==> src/rtl/hart_sched_pkg.sv <==
// rtl/hart_sched_pkg.sv - shared types, sizes and next-state rule for the hart scheduler
//
// Purpose: hart lifecycle encoding, default hart count/id width, wait-counter
//          saturation value and the per-hart event-priority function.
// Ports:   none (package).

package hart_sched_pkg;

  localparam int HART_NUM_DEF  = 4;
  localparam int HART_ID_W_DEF = 2;
  localparam logic [3:0] WAIT_MAX = 4'd15;

  typedef enum logic [1:0] {
    HART_STATE_IDLE   = 2'b00,
    HART_STATE_ACTIVE = 2'b01,
    HART_STATE_PEND   = 2'b10
  } hart_state_e;

  // Event priority: kill, miss, done, start. A miss on a PEND hart keeps it
  // PEND, which also means a same-cycle miss masks a refill completion.
  function automatic hart_state_e hart_next_state(input hart_state_e cur,
                                                  input logic kill,
                                                  input logic miss,
                                                  input logic done,
                                                  input logic start);
    hart_state_e nxt;
    nxt = cur;
    if (kill)
      nxt = HART_STATE_IDLE;
    else if (miss && cur != HART_STATE_IDLE)
      nxt = HART_STATE_PEND;
    else if (done && cur == HART_STATE_PEND)
      nxt = HART_STATE_ACTIVE;
    else if (start && cur == HART_STATE_IDLE)
      nxt = HART_STATE_ACTIVE;
    return nxt;
  endfunction

endpackage

==> src/rtl/hart_sched_if.sv <==
// rtl/hart_sched_if.sv - scheduler bundle: ID start/kill, I-cache miss/refill, IF-stage results
//
// Purpose: groups every scheduler signal except clk/reset.
// Ports (slave = scheduler view):
//   in : stall, hs_en/hs_id, hk_en/hk_id, cm_en/cm_hart_id, cm_done/cm_done_id
//   out: hart_id, issue_en, hs_ack, hart_idle, hart_pend

interface hart_sched_if #(
  parameter int HART_NUM  = 4,
  parameter int HART_ID_W = 2
);
  logic                 stall;
  logic                 hs_en;
  logic [HART_ID_W-1:0] hs_id;
  logic                 hk_en;
  logic [HART_ID_W-1:0] hk_id;
  logic                 cm_en;
  logic [HART_ID_W-1:0] cm_hart_id;
  logic                 cm_done;
  logic [HART_ID_W-1:0] cm_done_id;
  logic [HART_ID_W-1:0] hart_id;
  logic                 issue_en;
  logic                 hs_ack;
  logic [HART_NUM-1:0]  hart_idle;
  logic [HART_NUM-1:0]  hart_pend;

  modport master (
    output stall, hs_en, hs_id, hk_en, hk_id, cm_en, cm_hart_id, cm_done, cm_done_id,
    input  hart_id, issue_en, hs_ack, hart_idle, hart_pend
  );

  modport slave (
    input  stall, hs_en, hs_id, hk_en, hk_id, cm_en, cm_hart_id, cm_done, cm_done_id,
    output hart_id, issue_en, hs_ack, hart_idle, hart_pend
  );
endinterface

==> src/rtl/hart_sched_rr_pick.sv <==
// rtl/hart_sched_rr_pick.sv - combinational rotating-priority picker (module hart_rr_pick)
//
// Purpose: grant the first requester after last, wrapping; last is checked last.
// Ports:
//   in : req[N-1:0] request vector, last[W-1:0] previous grant id
//   out: gnt_id[W-1:0] granted id (equals last when nothing requests), gnt_vld

module hart_rr_pick #(
  parameter int N = 4,
  parameter int W = 2
) (
  input  logic [N-1:0] req,
  input  logic [W-1:0] last,
  output logic [W-1:0] gnt_id,
  output logic         gnt_vld
);

  logic [W-1:0] cand;

  // Walk offsets from farthest to nearest so the nearest requester is the
  // last write. Offset N wraps to last itself because N == 2**W.
  always_comb begin
    gnt_vld = 1'b0;
    gnt_id  = last;
    cand    = last;
    for (int off = N; off >= 1; off--) begin
      cand = last + W'(off);
      if (req[cand]) begin
        gnt_vld = 1'b1;
        gnt_id  = cand;
      end
    end
  end

endmodule

==> src/rtl/hart_sched.sv <==
// rtl/hart_sched.sv - per-cycle hart lifecycle tracker and round-robin fetch selector
//
// Purpose: keeps each hart IDLE/ACTIVE/PEND from ID start/kill and I-cache
//          miss/refill events, then registers the next ACTIVE hart for IF.
// Ports:
//   clk, reset        clock, synchronous active-high reset
//   bus (slave)       inputs stall, hs_*, hk_*, cm_*; outputs hart_id,
//                     issue_en, hs_ack, hart_idle, hart_pend
// Option: HART_SCHED_FAIR_EN adds 4-bit per-hart wait counters; a hart whose
//         counter reaches 15 preempts round-robin (lowest id on ties).

module hart_sched
  import hart_sched_pkg::*;
#(
  parameter int HART_NUM  = HART_NUM_DEF,
  parameter int HART_ID_W = HART_ID_W_DEF
) (
  input  logic        clk,
  input  logic        reset,
  hart_sched_if.slave bus
);

  hart_state_e          st_q [HART_NUM];
  hart_state_e          st_d [HART_NUM];
  logic [HART_NUM-1:0]  req;
  logic                 hs_ack_d;
  logic [HART_ID_W-1:0] rr_id;
  logic                 rr_vld;
  logic [HART_ID_W-1:0] sel_id;
  logic                 sel_vld;

  // Next-state per hart; selection looks at next state so a hart that
  // misses this cycle is never issued next cycle.
  always_comb begin
    for (int i = 0; i < HART_NUM; i++) begin
      st_d[i] = hart_next_state(st_q[i],
                                bus.hk_en   && bus.hk_id      == HART_ID_W'(i),
                                bus.cm_en   && bus.cm_hart_id == HART_ID_W'(i),
                                bus.cm_done && bus.cm_done_id == HART_ID_W'(i),
                                bus.hs_en   && bus.hs_id      == HART_ID_W'(i));
      req[i]  = (st_d[i] == HART_STATE_ACTIVE);
    end
  end

  // A start was accepted only if it actually moved the hart out of IDLE
  // (a same-cycle kill leaves it IDLE).
  assign hs_ack_d = bus.hs_en && st_q[bus.hs_id] == HART_STATE_IDLE
                    && st_d[bus.hs_id] == HART_STATE_ACTIVE;

  hart_rr_pick #(.N(HART_NUM), .W(HART_ID_W)) u_pick (
    .req     (req),
    .last    (bus.hart_id),
    .gnt_id  (rr_id),
    .gnt_vld (rr_vld)
  );

`ifdef HART_SCHED_FAIR_EN
  logic [3:0]           wait_q [HART_NUM];
  logic                 starve_vld;
  logic [HART_ID_W-1:0] starve_id;

  // Descending scan so the lowest starved id wins.
  always_comb begin
    starve_vld = 1'b0;
    starve_id  = '0;
    for (int i = HART_NUM - 1; i >= 0; i--) begin
      if (req[i] && wait_q[i] == WAIT_MAX) begin
        starve_vld = 1'b1;
        starve_id  = HART_ID_W'(i);
      end
    end
  end

  assign sel_id  = starve_vld ? starve_id : rr_id;
  assign sel_vld = rr_vld;

  // Counters hold while a hart is not ACTIVE so a hart repeatedly bounced
  // through PEND just before its turn still accumulates wait.
  always_ff @(posedge clk) begin
    if (reset) begin
      for (int i = 0; i < HART_NUM; i++) wait_q[i] <= '0;
    end else if (!bus.stall) begin
      for (int i = 0; i < HART_NUM; i++) begin
        if (sel_vld && sel_id == HART_ID_W'(i))
          wait_q[i] <= '0;
        else if (req[i] && wait_q[i] != WAIT_MAX)
          wait_q[i] <= wait_q[i] + 4'd1;
      end
    end
  end
`else
  assign sel_id  = rr_id;
  assign sel_vld = rr_vld;
`endif

  always_ff @(posedge clk) begin
    if (reset) begin
      for (int i = 0; i < HART_NUM; i++)
        st_q[i] <= (i == 0) ? HART_STATE_ACTIVE : HART_STATE_IDLE;
      bus.hart_id  <= '0;
      bus.issue_en <= 1'b1;
      bus.hs_ack   <= 1'b0;
    end else begin
      for (int i = 0; i < HART_NUM; i++) st_q[i] <= st_d[i];
      bus.hs_ack <= hs_ack_d;
      if (!bus.stall) begin
        bus.issue_en <= sel_vld;
        if (sel_vld) bus.hart_id <= sel_id;
      end
    end
  end

  always_comb begin
    bus.hart_idle = '0;
    bus.hart_pend = '0;
    for (int i = 0; i < HART_NUM; i++) begin
      bus.hart_idle[i] = (st_q[i] == HART_STATE_IDLE);
      bus.hart_pend[i] = (st_q[i] == HART_STATE_PEND);
    end
  end

endmodule

==> src/flat_wrapper.sv <==
// flat-port wrapper written by rule: the top's interface ports become plain ports
module hart_sched_flat import hart_sched_pkg::*;
#(
  parameter int HART_NUM  = HART_NUM_DEF,
  parameter int HART_ID_W = HART_ID_W_DEF
)
  (clk, reset, bus_stall, bus_hs_en, bus_hs_id, bus_hk_en, bus_hk_id, bus_cm_en, bus_cm_hart_id, bus_cm_done, bus_cm_done_id, bus_hart_id, bus_issue_en, bus_hs_ack, bus_hart_idle, bus_hart_pend);
  hart_sched_if #(.HART_NUM(HART_NUM), .HART_ID_W(HART_ID_W)) bus_i ();
  input  logic clk;
  input  logic reset;
  input wire logic [$bits(bus_i.stall)-1:0] bus_stall;
  input wire logic [$bits(bus_i.hs_en)-1:0] bus_hs_en;
  input wire logic [$bits(bus_i.hs_id)-1:0] bus_hs_id;
  input wire logic [$bits(bus_i.hk_en)-1:0] bus_hk_en;
  input wire logic [$bits(bus_i.hk_id)-1:0] bus_hk_id;
  input wire logic [$bits(bus_i.cm_en)-1:0] bus_cm_en;
  input wire logic [$bits(bus_i.cm_hart_id)-1:0] bus_cm_hart_id;
  input wire logic [$bits(bus_i.cm_done)-1:0] bus_cm_done;
  input wire logic [$bits(bus_i.cm_done_id)-1:0] bus_cm_done_id;
  output wire logic [$bits(bus_i.hart_id)-1:0] bus_hart_id;
  output wire logic [$bits(bus_i.issue_en)-1:0] bus_issue_en;
  output wire logic [$bits(bus_i.hs_ack)-1:0] bus_hs_ack;
  output wire logic [$bits(bus_i.hart_idle)-1:0] bus_hart_idle;
  output wire logic [$bits(bus_i.hart_pend)-1:0] bus_hart_pend;
  assign bus_i.stall = bus_stall;
  assign bus_i.hs_en = bus_hs_en;
  assign bus_i.hs_id = bus_hs_id;
  assign bus_i.hk_en = bus_hk_en;
  assign bus_i.hk_id = bus_hk_id;
  assign bus_i.cm_en = bus_cm_en;
  assign bus_i.cm_hart_id = bus_cm_hart_id;
  assign bus_i.cm_done = bus_cm_done;
  assign bus_i.cm_done_id = bus_cm_done_id;
  assign bus_hart_id = bus_i.hart_id;
  assign bus_issue_en = bus_i.issue_en;
  assign bus_hs_ack = bus_i.hs_ack;
  assign bus_hart_idle = bus_i.hart_idle;
  assign bus_hart_pend = bus_i.hart_pend;
  hart_sched #(.HART_NUM(HART_NUM), .HART_ID_W(HART_ID_W)) u_core (.clk(clk), .reset(reset), .bus(bus_i));
endmodule
==> config.mk <==
export PLATFORM = asap7
export DESIGN_NAME = hart_sched_flat
export DESIGN_NICKNAME = d
export VERILOG_FILES = /design/src/rtl/hart_sched_pkg.sv /design/src/rtl/hart_sched_if.sv /design/src/rtl/hart_sched_rr_pick.sv /design/src/rtl/hart_sched.sv /design/src/flat_wrapper.sv
export SDC_FILE = /design/constraint.sdc
export NUM_CORES = 1
export LEC_CHECK = 0
export ABC_AREA = 1
export BUFFER_PORTS_ARGS = -buffer_cell BUFx4_ASAP7_75t_R
export CORE_ASPECT_RATIO = 1.5
export CORE_MARGIN = 1.5
export CORE_UTILIZATION = 53
export CORNER = BC
export CTS_BUF_LIST = BUFx8_ASAP7_75t_R
export CTS_CLUSTER_SIZE = 30
export DETAILED_ROUTE_END_ITERATION = 16
export PLACE_DENSITY = 0.78
export SLEW_MARGIN = 20
export SYNTH_ARGS = -nofsm -noshare
export SYNTH_HDL_FRONTEND = slang
export SYNTH_SLANG_ARGS = --single-unit
==> constraint.sdc <==
# times in ps, capacitances in fF
create_clock -name clk -period 190 [get_ports clk]
set_input_delay 38 -clock clk [delete_from_list [all_inputs] [get_ports clk]]
set_output_delay 38 -clock clk [all_outputs]
set_load 5 [all_outputs]
== Word-level counts from Yosys, hierarchy flattened ==
Memory sizes are Yosys's and may differ from the RTL's.
Index checks and enable logic that the tools add are counted.

* Word-level logic and storage cells: 125
* Bits in registers: 4
* Input bits: 15
* Bits in writable memories: 8
* Memories: 1
* Output and inout bits: 12

{| class="wikitable"
|+ Memories
! memory !! words !! bits a word !! read ports !! clocked after memory_dff !! write ports !! RTL line !! RTL
|-
| u_core.st_q || 4 || 2 || 5 || 0 || 4 || hart_sched.sv:23 || <nowiki>hart_state_e st_q [HART_NUM];</nowiki>
|}

* Bitwise logic cells: 6
* $add $sub $neg: 3
* Reductions and logical operators: 45
* Equal/unequal tests: 21
* $lt $le $gt $ge: 5
* Mux-type cells: 41

{| class="wikitable"
|+ Operators with widths
! kind !! number
|-
| 2-bit two-way mux || 25
|-
| 1-bit logical AND || 30
|-
| 2-bit == test, second input constant || 12
|-
| 2-bit by 1-bit == test with 1-bit output, second input constant || 9
|-
| 2-bit logical NOT || 9
|-
| 2-bit by 3-bit less-than comparator with 1-bit output, second input constant || 4
|-
| 1-bit two-way mux || 11
|-
| 1-bit binary-select mux with 2-bit select || 4
|-
| 2-bit nonzero test || 4
|-
| 2-bit adder, second input constant || 2
|-
| 2-bit binary-select mux with 2-bit select || 1
|-
| 1-bit OR || 4
|-
| 3-bit >= comparator, second input constant || 1
|-
| 2-bit inverter with 3-bit output || 1
|-
| 3-bit AND reduction || 1
|-
| 3-bit nonzero test || 1
|-
| 2-bit by 1-bit adder with 2-bit output, second input constant || 1
|-
| 1-bit inverter || 1
|}

== Longest topological paths before layout ==
Gate-level depths: netlist of run 1.

* Word-level depth: 15
* Depth in mapped cells: 13
* Mapped depth without buffers: 13

== Hierarchy ==
Synthesis of run 1 repeated with hierarchy kept, for this count alone.

* Cell total of the unflattened synthesis: 162
* Area, all modules: 18.852 µm²

{| class="wikitable"
|+ Modules (own cells, without submodules)
! module !! instances !! sequential area each (µm²) !! area each (µm²) !! cells each
|-
| hart_sched || 1 || 3.499 || 15.061 || 129
|-
| hart_rr_pick || 1 || 0.000 || 3.791 || 33
|}

== Least setup slack after synthesis of run 1 ==
No wires, ideal clock.

* Path kind: reg-to-reg
* Start point: memory u_core.st_q[3][1] (netlist name)
* End point: register, netlist name u_core.bus.hart_id[1]
* Period minus slack after synthesis: 213.1 ps
* Cell stages (with the launch flop): 13
* Slack: -23.1 ps
* Library setup time: 15.2 ps
* Buffers on the path: 0
* Arrival time: 198.0 ps
* Data required time: 174.8 ps
* Cell sequence: DFFHQNx1 -> INVx1 -> NAND2x2 -> NOR2x2 -> NOR2x2 -> INVx2 -> AOI21x1 -> NOR2x2 -> NOR2x2 -> INVx2 -> OAI21x1 -> NOR2x1 -> NOR2x2

{| class="wikitable"
|+ RTL lines
! what !! RTL line
|-
| from (decl) || hart_sched.sv:23
|}

==> out/summary.md, run 1 <==
Entering global routing, the biggest net connects 9 pins. The first global-routing pass estimated 814 um of wire. In this run the clock root is driven by a BUFx8. The number of global-route vias before repair was 1795. The number of sinks handled by clock tree synthesis was 12; the share of total power consumed by net switching was 0.445. 27 I/O pins were placed.

For this run, the detailed router's first-pass iteration total came to 5. The clock passes through at most 2 buffers. Counting instances, the worst hold path has a depth of 2.

Detailed placement ended at an HPWL of 429 um. The tools report the die area as 85.9 sq um. The most common library cell in the layout ignoring fill and taps is BUFx3. The number of standard-cell rows in the floorplan was 27; the transition time at the pin with the least slew margin was 38.1 ps. The logs give 0.562 for the effective utilization at floorplan and 0.172 for the clock power share. After clock tree synthesis, the clock-pin slew on the worst setup and hold paths is 9 ps.

Setup violations remaining at the end of the flow were counted as 3. The floorplan step defined a core boundary enclosing 36.6 sq um. Synthesis produced a netlist with a net count of 197. Data arrives at the worst endpoint at 228 ps.

For the data required time at the worst endpoint, the log shows 215 ps. The total of warnings raised by yosys came out at 1. After the first detailed-routing iteration, the DRC count stood at 10. Dividing total power by cell area gives a power density of 21400 nW/um^2. The tools report the switching power total as 0.000276 W. The worst-case setup margin in the final layout is -13.2 ps, and the total routed wirelength is 487 um.

The share of post-route cells with drive strength above 1 works out to 0.492. During placement, the flow inserted port buffers numbering 26. Number of distinct library cells after synthesis: 26. Relative area change from synthesis to final layout: 41.1%.

For the final database, setup skew stands at 0.720 ps. The floorplan step set the die height to 10.6 um. The fraction of the cycle the final worst path needs is 1.07, and the mean area per synthesized cell is 0.113 sq um.

The number of hold violations in the final report is 0, and the number of CTS-inserted buffers is 3. The critical path class was flip-flop to flip-flop. The sequential share of the synthesized area was 0.170; the DRC violations left was 0. The leftover overflow at the end of global routing is 0. The worst setup path is captured at a flip-flop. The logs give 0.000344 W for the internal power component and 7480 uV for the worst-case vdd ir drop. Largest fanout on the critical path: 3.

The number of vias per cell after detailed routing is 5.69. Based on the critical path, the design can be clocked at up to 4920 MHz. The tools report the critical path launch point type as a flip-flop. The detailed router placed 1751 vias in this run. Post-synthesis cell area: 20.6 sq um. The run gives 0.558 as the global placer's final weighted congestion.

The max-slew headroom at the worst pin was 0.881. The smallest clock period supported by the final layout is computed as 203 ps. The tools report the combinational share of power as 0.626. Before CTS, the worst setup slack after placement is -28.7 ps. The run gives 0 as the final-report max-slew violation count. For this run, the post-layout net count is 271.

The die outline width is 8.09 um. In the layout the commonest cells are 45 x BUFx3, 26 x BUFx4, 24 x INVx1. The tools report the leakage power of the design as 20.9 nW. In this run, synthesis produced a sequential element count of 12.

Utilization after layout: 0.793. The endpoint of the most critical register-to-register path was u_core.bus.hart_id[1]. Across all register-to-register paths, the minimum setup slack is -13 ps.

The tools report the proportion of power drawn by flip-flops and latches as 0.201. For hold timing, the worst endpoint is u_core.bus.hart_id[0]. 0 antenna diodes ended up in the layout. The average routed wire per standard cell works out to 1.58 um. In this run the critical register-to-register path is launched from u_core.st_q[0][0]. TritonCTS built the clock tree.

The final reports fail on setup timing. The tool flagged a number of max-cap violations equal to 0. Count of H-tree levels built during CTS: 1.

The run finished, with violations left. In this run the worst hold path is classified as input pin to flip-flop. The post-detailed-route count of antenna-violating nets is 0. The overall fraction of global-route tracks in use is 0.0738. Setup repair after global routing could not meet its margin everywhere.

The clock reaches the later pin of the worst-skew pair after 32 ps. The worst-case reg-to-reg path depth was 12. After technology mapping, the gate count stands at 182. The worst hold path begins at reset.
-- flip-flops by register name, indices dropped and copies added, names as in the netlist --
register / flops
u_core.bus.issue_en: 1
u_core.bus.hart_id: 2
u_core.bus.hs_ack: 1
u_core.st_q: 8
-- worst max-delay path, cell delays in order, from the launching register on --
cell and delay, ps:
DFFHQNx1 47, INVx3 11, NOR2x2 12, NAND3x2 14
AND2x4 18, INVx3 6, AOI21x1 16, NOR2x2 13
NOR2x2 10, INVx2 6, OAI21x1 14, NOR2x1 16
NOR2x2 8
-- synthesized netlist by cell type --
| cell | n | share of area |
|---|---|---|
| BUFx6f | 2 | 0.014 |
| INVx1 | 25 | 0.053 |
| NAND3x1 | 4 | 0.031 |
| INVx3 | 4 | 0.014 |
| XNOR2x2 | 1 | 0.0078 |
| AOI21x1 | 22 | 0.12 |
| NOR2x2 | 11 | 0.078 |
| AND2x4 | 1 | 0.0071 |
| NAND2x1 | 21 | 0.089 |
| AND2x2 | 6 | 0.026 |
| NAND3x2 | 2 | 0.028 |
| OA211x2 | 3 | 0.017 |
| BUFx10 | 1 | 0.0099 |
| AND3x1 | 4 | 0.017 |
| NAND2x2 | 4 | 0.028 |
| NOR3x1 | 1 | 0.0078 |
| OA21x2 | 3 | 0.015 |
| BUFx4f | 1 | 0.0057 |
| AO21x2 | 1 | 0.0050 |
| DFFHQNx1 | 12 | 0.17 |
| AO21x1 | 5 | 0.021 |
| OAI22x1 | 1 | 0.0071 |
| AOI22x1 | 1 | 0.0071 |
| OAI21x1 | 22 | 0.12 |
| INVx2 | 8 | 0.023 |
| NOR2x1 | 16 | 0.068 |
-- power by group through the flow --
stage	combinational (W)	clock (W)	sequential, W
6_report	0.000388	0.000107	0.000125
5_1_grt	0.000402	0.000110	0.000125
3_5_place_dp	0.000385	0	0.000127
4_1_cts	0.000387	0.000106	0.000125
2_1_floorplan	0.000304	0	0.000123
3_3_place_gp	0.000379	0	0.000127
-- how the worst max path moves through the flow --
| stage | from | endpoint | slack (ps) | cells after the start |
|---|---|---|---|---|
| 2_1_floorplan | u_core.st_q[0][0] | u_core.bus.hart_id[1] | -20 | 12 |
| 3_3_place_gp | bus_cm_en | u_core.bus.hart_id[0] | -25 | 14 |
| 3_5_place_dp | bus_hk_id[0] | u_core.bus.hart_id[1] | -29 | 13 |
| 4_1_cts | u_core.st_q[0][0] | u_core.bus.hart_id[0] | -11 | 12 |
| 5_1_grt | u_core.st_q[0][0] | u_core.bus.hart_id[1] | -19 | 12 |
| 6_report | u_core.st_q[0][0] | u_core.bus.hart_id[1] | -13 | 12 |
-- stage by stage --
step | cell area (sq um) | hold WS, ps | total power (W) | setup TNS, ps | instances
3_5_place_dp | 28.3 | 57.2 | 0.000512 | -74.9 | 303
3_3_place_gp | 28.3 | 57.1 | 0.000506 | -64.9 | 303
5_1_grt | 29.0 | 23.5 | 0.000637 | -45.4 | 308
4_1_cts | 28.9 | 22.6 | 0.000618 | -24.2 | 307
6_report | 29.0 | 22.7 | 0.000620 | -26.4 | 308
2_1_floorplan | 20.6 | 45.3 | 0.000427 | -37.6 | 182
-- what timing repair did --
action,in CTS,in global routing
endpoints found under the setup margin,3,3
gates resized for setup,2,2
endpoints found under the hold margin,0,0
setup buffers,1,1
pin swaps,2,2
hold buffers,0,0
-- cell families (layout without fill, tap and decap cells) --
logic type             count (synthesis)  in the layout  share of synthesized area
XOR/XNOR                               1              1                    0.00780
AND/OR/NAND/NOR                       70             70                      0.381
buffers and inverters                 41            113                      0.120
flip-flops                            12             12                      0.170
AO/OA/AOI/OAI                         58             58                      0.322
-- cell type report --
type / count / area (sq um)
multi-input cells: 129 / 14.6
clock buffers: 3 / 0.525
well taps: 54 / 1.57
flip-flops and latches: 12 / 3.56
inverters: 37 / 1.88
repair buffers: 73 / 6.88
fillers: 207 / 7.58
-- metal layers --
metal | track usage | routed length [um]
M2 | 0.126 | 154
M3 | 0.184 | 288
M4 | 0.0188 | 31
M5 | 0.0203 | 13
M6 | 0 | 0
M7 | 0 | 0
Power figures use the tool's default switching activity.
==> run 2: changes to the inputs <==
--- a/config.mk
+++ b/config.mk
@@ -5,15 +5,15 @@
 export SDC_FILE = /design/constraint.sdc
 export NUM_CORES = 1
 export LEC_CHECK = 0
-export ABC_AREA = 1
 export BUFFER_PORTS_ARGS = -buffer_cell BUFx4_ASAP7_75t_R
 export CORE_ASPECT_RATIO = 1.5
-export CORE_MARGIN = 1.5
-export CORE_UTILIZATION = 53
+export CORE_MARGIN = 2
+export CORE_UTILIZATION = 51
 export CORNER = BC
 export CTS_BUF_LIST = BUFx8_ASAP7_75t_R
 export CTS_CLUSTER_SIZE = 30
 export DETAILED_ROUTE_END_ITERATION = 16
+export GPL_ROUTABILITY_DRIVEN = 0
 export PLACE_DENSITY = 0.78
 export SLEW_MARGIN = 20
 export SYNTH_ARGS = -nofsm -noshare
==> run 2 against run 1 <==
Net effect: the run still ends with setup timing unresolved; combinational power is 54% lower; utilization is 0.89 points higher; via count is 11% lower; register-to-register slack worse by 31 ps; non-clock buffer count is 11 lower.
==> out/summary.md, run 2 <==
The run finished, with violations left. The checks that failed: setup timing. For the source-to-sink clock delay at the later pin of the worst-skew pair, the log shows 32 ps (about the same). The effective utilization at floorplan is 0.536 (-0.0258), and the worst-case vdd ir drop is 7010 uV (-6.2%). TritonCTS built the clock tree. The iteration-0 DRC count of the detailed router was 26 (+16); the routed wire length on M4 was 39 um (+26%). Clock-pin slew reported for the worst setup and hold paths after clock tree synthesis: 9 ps (about the same). The relative area change from synthesis to final layout came out at 49.6%.

The worst-case clock buffer depth was 2 (unchanged); the number of antenna cells inserted was 0 (unchanged). The ratio of total power to cell area was 17400 nW/um^2 (-19%). The number of vias per cell after detailed routing works out to 6.17 (+8.4%). The share of async-settable or async-resettable flops after synthesis works out to 0 (unchanged). The top cell types in the final layout, fill and taps aside, are 35 x BUFx3, 26 x BUFx4, 23 x INVx1. Among all flip-flop cells after synthesis, the most frequent one is DFFHQNx1. For the HPWL reported at the end of detailed placement, the log shows 370 um (-14%).

The tools report the max-slew headroom at the worst pin as 0.809 (-0.0722). The path class of the tightest hold or removal check is input pin to flip-flop. Average routed wire per standard cell: 1.76 um (+11%). The number of setup violations in the final report was 4 (+1). The setup clock skew after layout is 0.711 ps (-0.00920 ps). In the final layout, the registers with the most flip-flops are u_core.st_q x8, u_core.bus.hart_id x2. The signal on the critical path passes through AND2x2 > OR4x1 > OA21x2 > AO21x1 > OR4x1 > OA211x2 > XNOR2x1 > AND2x4.

Of all cell types, the one taking the most synthesized area is DFFHQNx1. The tools report the total core area as 28.7 sq um (-22%). The leading cell type by number of instances after synthesis is INVx1.

The post-synthesis cell area is 15.4 sq um (-25%). For the largest net degree at the start of global routing, the log shows 10 (+1). The vertical extent of the die works out to 10.7 um (+0.91%).

The run gives 0.000274 W (-20%) as the internal power component. Area share of the leading cell type in the synthesized netlist: 0.227 (+0.0574). The run gives 0 (unchanged) as the count of hold-fix buffers inserted at cts. The run gives 0 (unchanged) as the number of hold violations in the final report.

For the via count of the routed design, the log shows 1566 (-11%). The critical path class is flip-flop to flip-flop. The register with the most flip-flops in the final layout is u_core.st_q. The tools report the global-route wire length before repair as 701 um (-14%). For the DRC violations left, the log shows 0 (unchanged). The run gives -113 ps (-86.4 ps) as the setup TNS after final layout. The worst setup path is captured at a flip-flop. The run gives 143 um (-7.1%) as the routed length on M2. Most common library cell in the layout ignoring fill and taps: BUFx3.

The run gives 0 (unchanged) as the number of max-capacitance violations reported. Proportion of power drawn by flip-flops and latches: 0.291 (+0.090). For this design, the slowest cell found on the critical path is DFFHQNx1. The number of CTS-inserted buffers is 3 (unchanged). The run gives 23.0 sq um (-21%) as the final instance area. Overall fraction of global-route tracks in use: 0.0614 (-0.0124). The logs give 91.0 sq um (+5.9%) for the die area and 262 ps (+34 ps) for the data arrival time of the critical path. By count the netlist is led by 24 x INVx1, 13 x AND2x2, 13 x NAND2x1. Final-report max-slew violation count: 0 (unchanged).

The number of sinks handled by clock tree synthesis came out at 12 (unchanged). The tools report the number of standard cells after synthesis as 144 (-21%). The tools report the total of warnings raised by yosys as 1 (unchanged). The most numerous cell on the critical path was OR4x1.

Setup repair after global routing could not meet its margin everywhere. The number of flip-flops and latches in the synthesized netlist works out to 12 (unchanged). The run gives 4270 MHz (-13%) as the maximum clock frequency.

The utilization after layout was 0.802 (+0.00892); the net count after synthesis was 159 (-19%). The tools report the instance area at placement as 22.4 sq um (-21%). Ranked by total cell area, the synthesized netlist is headed by DFFHQNx1 23%, AND2x2 7.4%, NAND2x1 7.4%. The delay of the slowest cell on the worst path came out at 49 ps (+2 ps).

For the sequential share of the synthesized area, the log shows 0.227 (+0.0574). The run gives 0 (unchanged) as the post-detailed-route count of antenna-violating nets. The clock power share came out at 0.265 (+0.093). The quantity of I/O buffers inserted on ports is 26 (unchanged), and the share of post-route cells with drive strength above 1 is 0.456 (-0.0358). The logs give 223 (-18%) for the final layout net count and 26 (unchanged) for the number of distinct library cells after synthesis. Leakage power of the design: 17.3 nW (-17%). STA classifies the critical path startpoint as a flip-flop. The number of primary I/O pins was 27 (unchanged). The switching power total was 0.000125 W (-55%); the mean area per synthesized cell was 0.107 sq um (-5.5%). The number of standard-cell rows in the floorplan is 24 (-11%). Transition time at the pin with the least slew margin: 61.2 ps (+23.1 ps).

The worst-case setup margin in the final layout was -44.0 ps (-30.8 ps). The detailed-routed wire length on M3 was 238 um (-17%). The time the worst path needs with I/O delays and setup came out at 234 ps (+30.8 ps).

The final cell count without fillers was 254 (-18%); the leftover overflow at the end of global routing was 0 (unchanged). The flip-flop count of the largest register after layout is 8 (unchanged). The share of total power consumed by net switching works out to 0.313 (-0.132). The fraction of the cycle the final worst path needs was 1.23 (+0.162).

The data required time at the worst endpoint is 218 ps (+3 ps), and the total routed wirelength is 447 um (-8.2%). The tools report the cell count after placement as 250 (-17%). The die outline width is 8.48 um (+4.9%). The largest fanout on the critical path came out at 5 (+2). The tools report the combinational share of power as 0.445 (-0.181). The first-pass iteration count of the detailed router was 4 (-1); the count of H-tree levels built during CTS was 1 (unchanged).

The tools report the root cell of the clock tree as BUFx8. The number of global-route vias before repair came out at 1564 (-13%).
-- run 2: changes by cell type after synthesis, moves of 8 or more --
| cell | before | now |
|---|---|---|
| OAI21x1 | 22 | 6 |
| NOR2x2 | 11 | 0 |
| AOI21x1 | 22 | 4 |
| AND3x1 | 4 | 12 |
| NOR2x1 | 16 | 5 |
| NAND2x1 | 21 | 13 |
-- run 2: metrics by stage --
stage,total power (W),hold slack [ps],setup WS (ps)
2_1_floorplan,0.000235,34.4,-57.2
3_3_place_gp,0.000292,46.3,-47.4
3_5_place_dp,0.000294,46.8,-50.2
4_1_cts,0.000399,19.5,-42.5
5_1_grt,0.000409,19.2,-47.8
6_report,0.000399,19.8,-44.0
-- run 2: area by class of cell --
class	count	area [sq um]
multi-input cells	104	10.6
well taps	48	1.40
fillers	157	5.69
clock buffers	3	0.525
repair buffers	62	5.86
inverters	25	1.12
flip-flops and latches	12	3.51
-- run 2: power by group through the flow --
stage / logic, W / registers (W) / clock network, W
floorplan: 0.000119 / 0.000116 / 0
global placement: 0.000173 / 0.000118 / 0
detailed placement: 0.000176 / 0.000118 / 0
CTS: 0.000177 / 0.000116 / 0.000106
global route: 0.000183 / 0.000117 / 0.000110
finish: 0.000178 / 0.000116 / 0.000106
-- run 2: worst max-delay path: cells and delay by family (launching register included) --
kind	cells	cell delay [ps]
XOR/XNOR	1	16
AND/OR/NAND/NOR	4	99
flip-flops	1	49
AO/OA/AOI/OAI	3	64
-- run 2: final timing paths --
check / start / to / slack, ps / cells past startpoint
setup / recovery: u_core.st_q[2][1] / u_core.bus.hart_id[0] / -44 / 8
hold / removal: reset / u_core.st_q[1][0] / 20 / 2
setup reg to reg: u_core.st_q[2][1] / u_core.bus.hart_id[0] / -44 / 8
hold reg to reg: u_core.bus.issue_en / u_core.bus.issue_en / 47 / 2
-- run 2: layer usage --
layer,global-route usage,up-vias,share of wire
M7,0,-,0
M6,0,0,0
M5,0.0264,0,0.058
M4,0.0233,25,0.087
M3,0.140,98,0.53
M2,0.104,821,0.32
M1,-,622,-
-- run 2: repair_timing --
| item | CTS | global route |
|---|---|---|
| endpoints found under the setup margin | 4 | 5 |
| resized for setup | 0 | 1 |
| setup buffers | 2 | 0 |
| pin swaps | 3 | 1 |
-- run 2: kinds of logic after synthesis --
group                     count (synthesis)  share of synthesized area
xor gates and xnor gates                  1                     0.0114
and+or+nand+nor                          69                      0.432
DFF                                      12                      0.227
AOI/OAI and AO/OA                        34                      0.241
buffers and inverters                    28                     0.0882
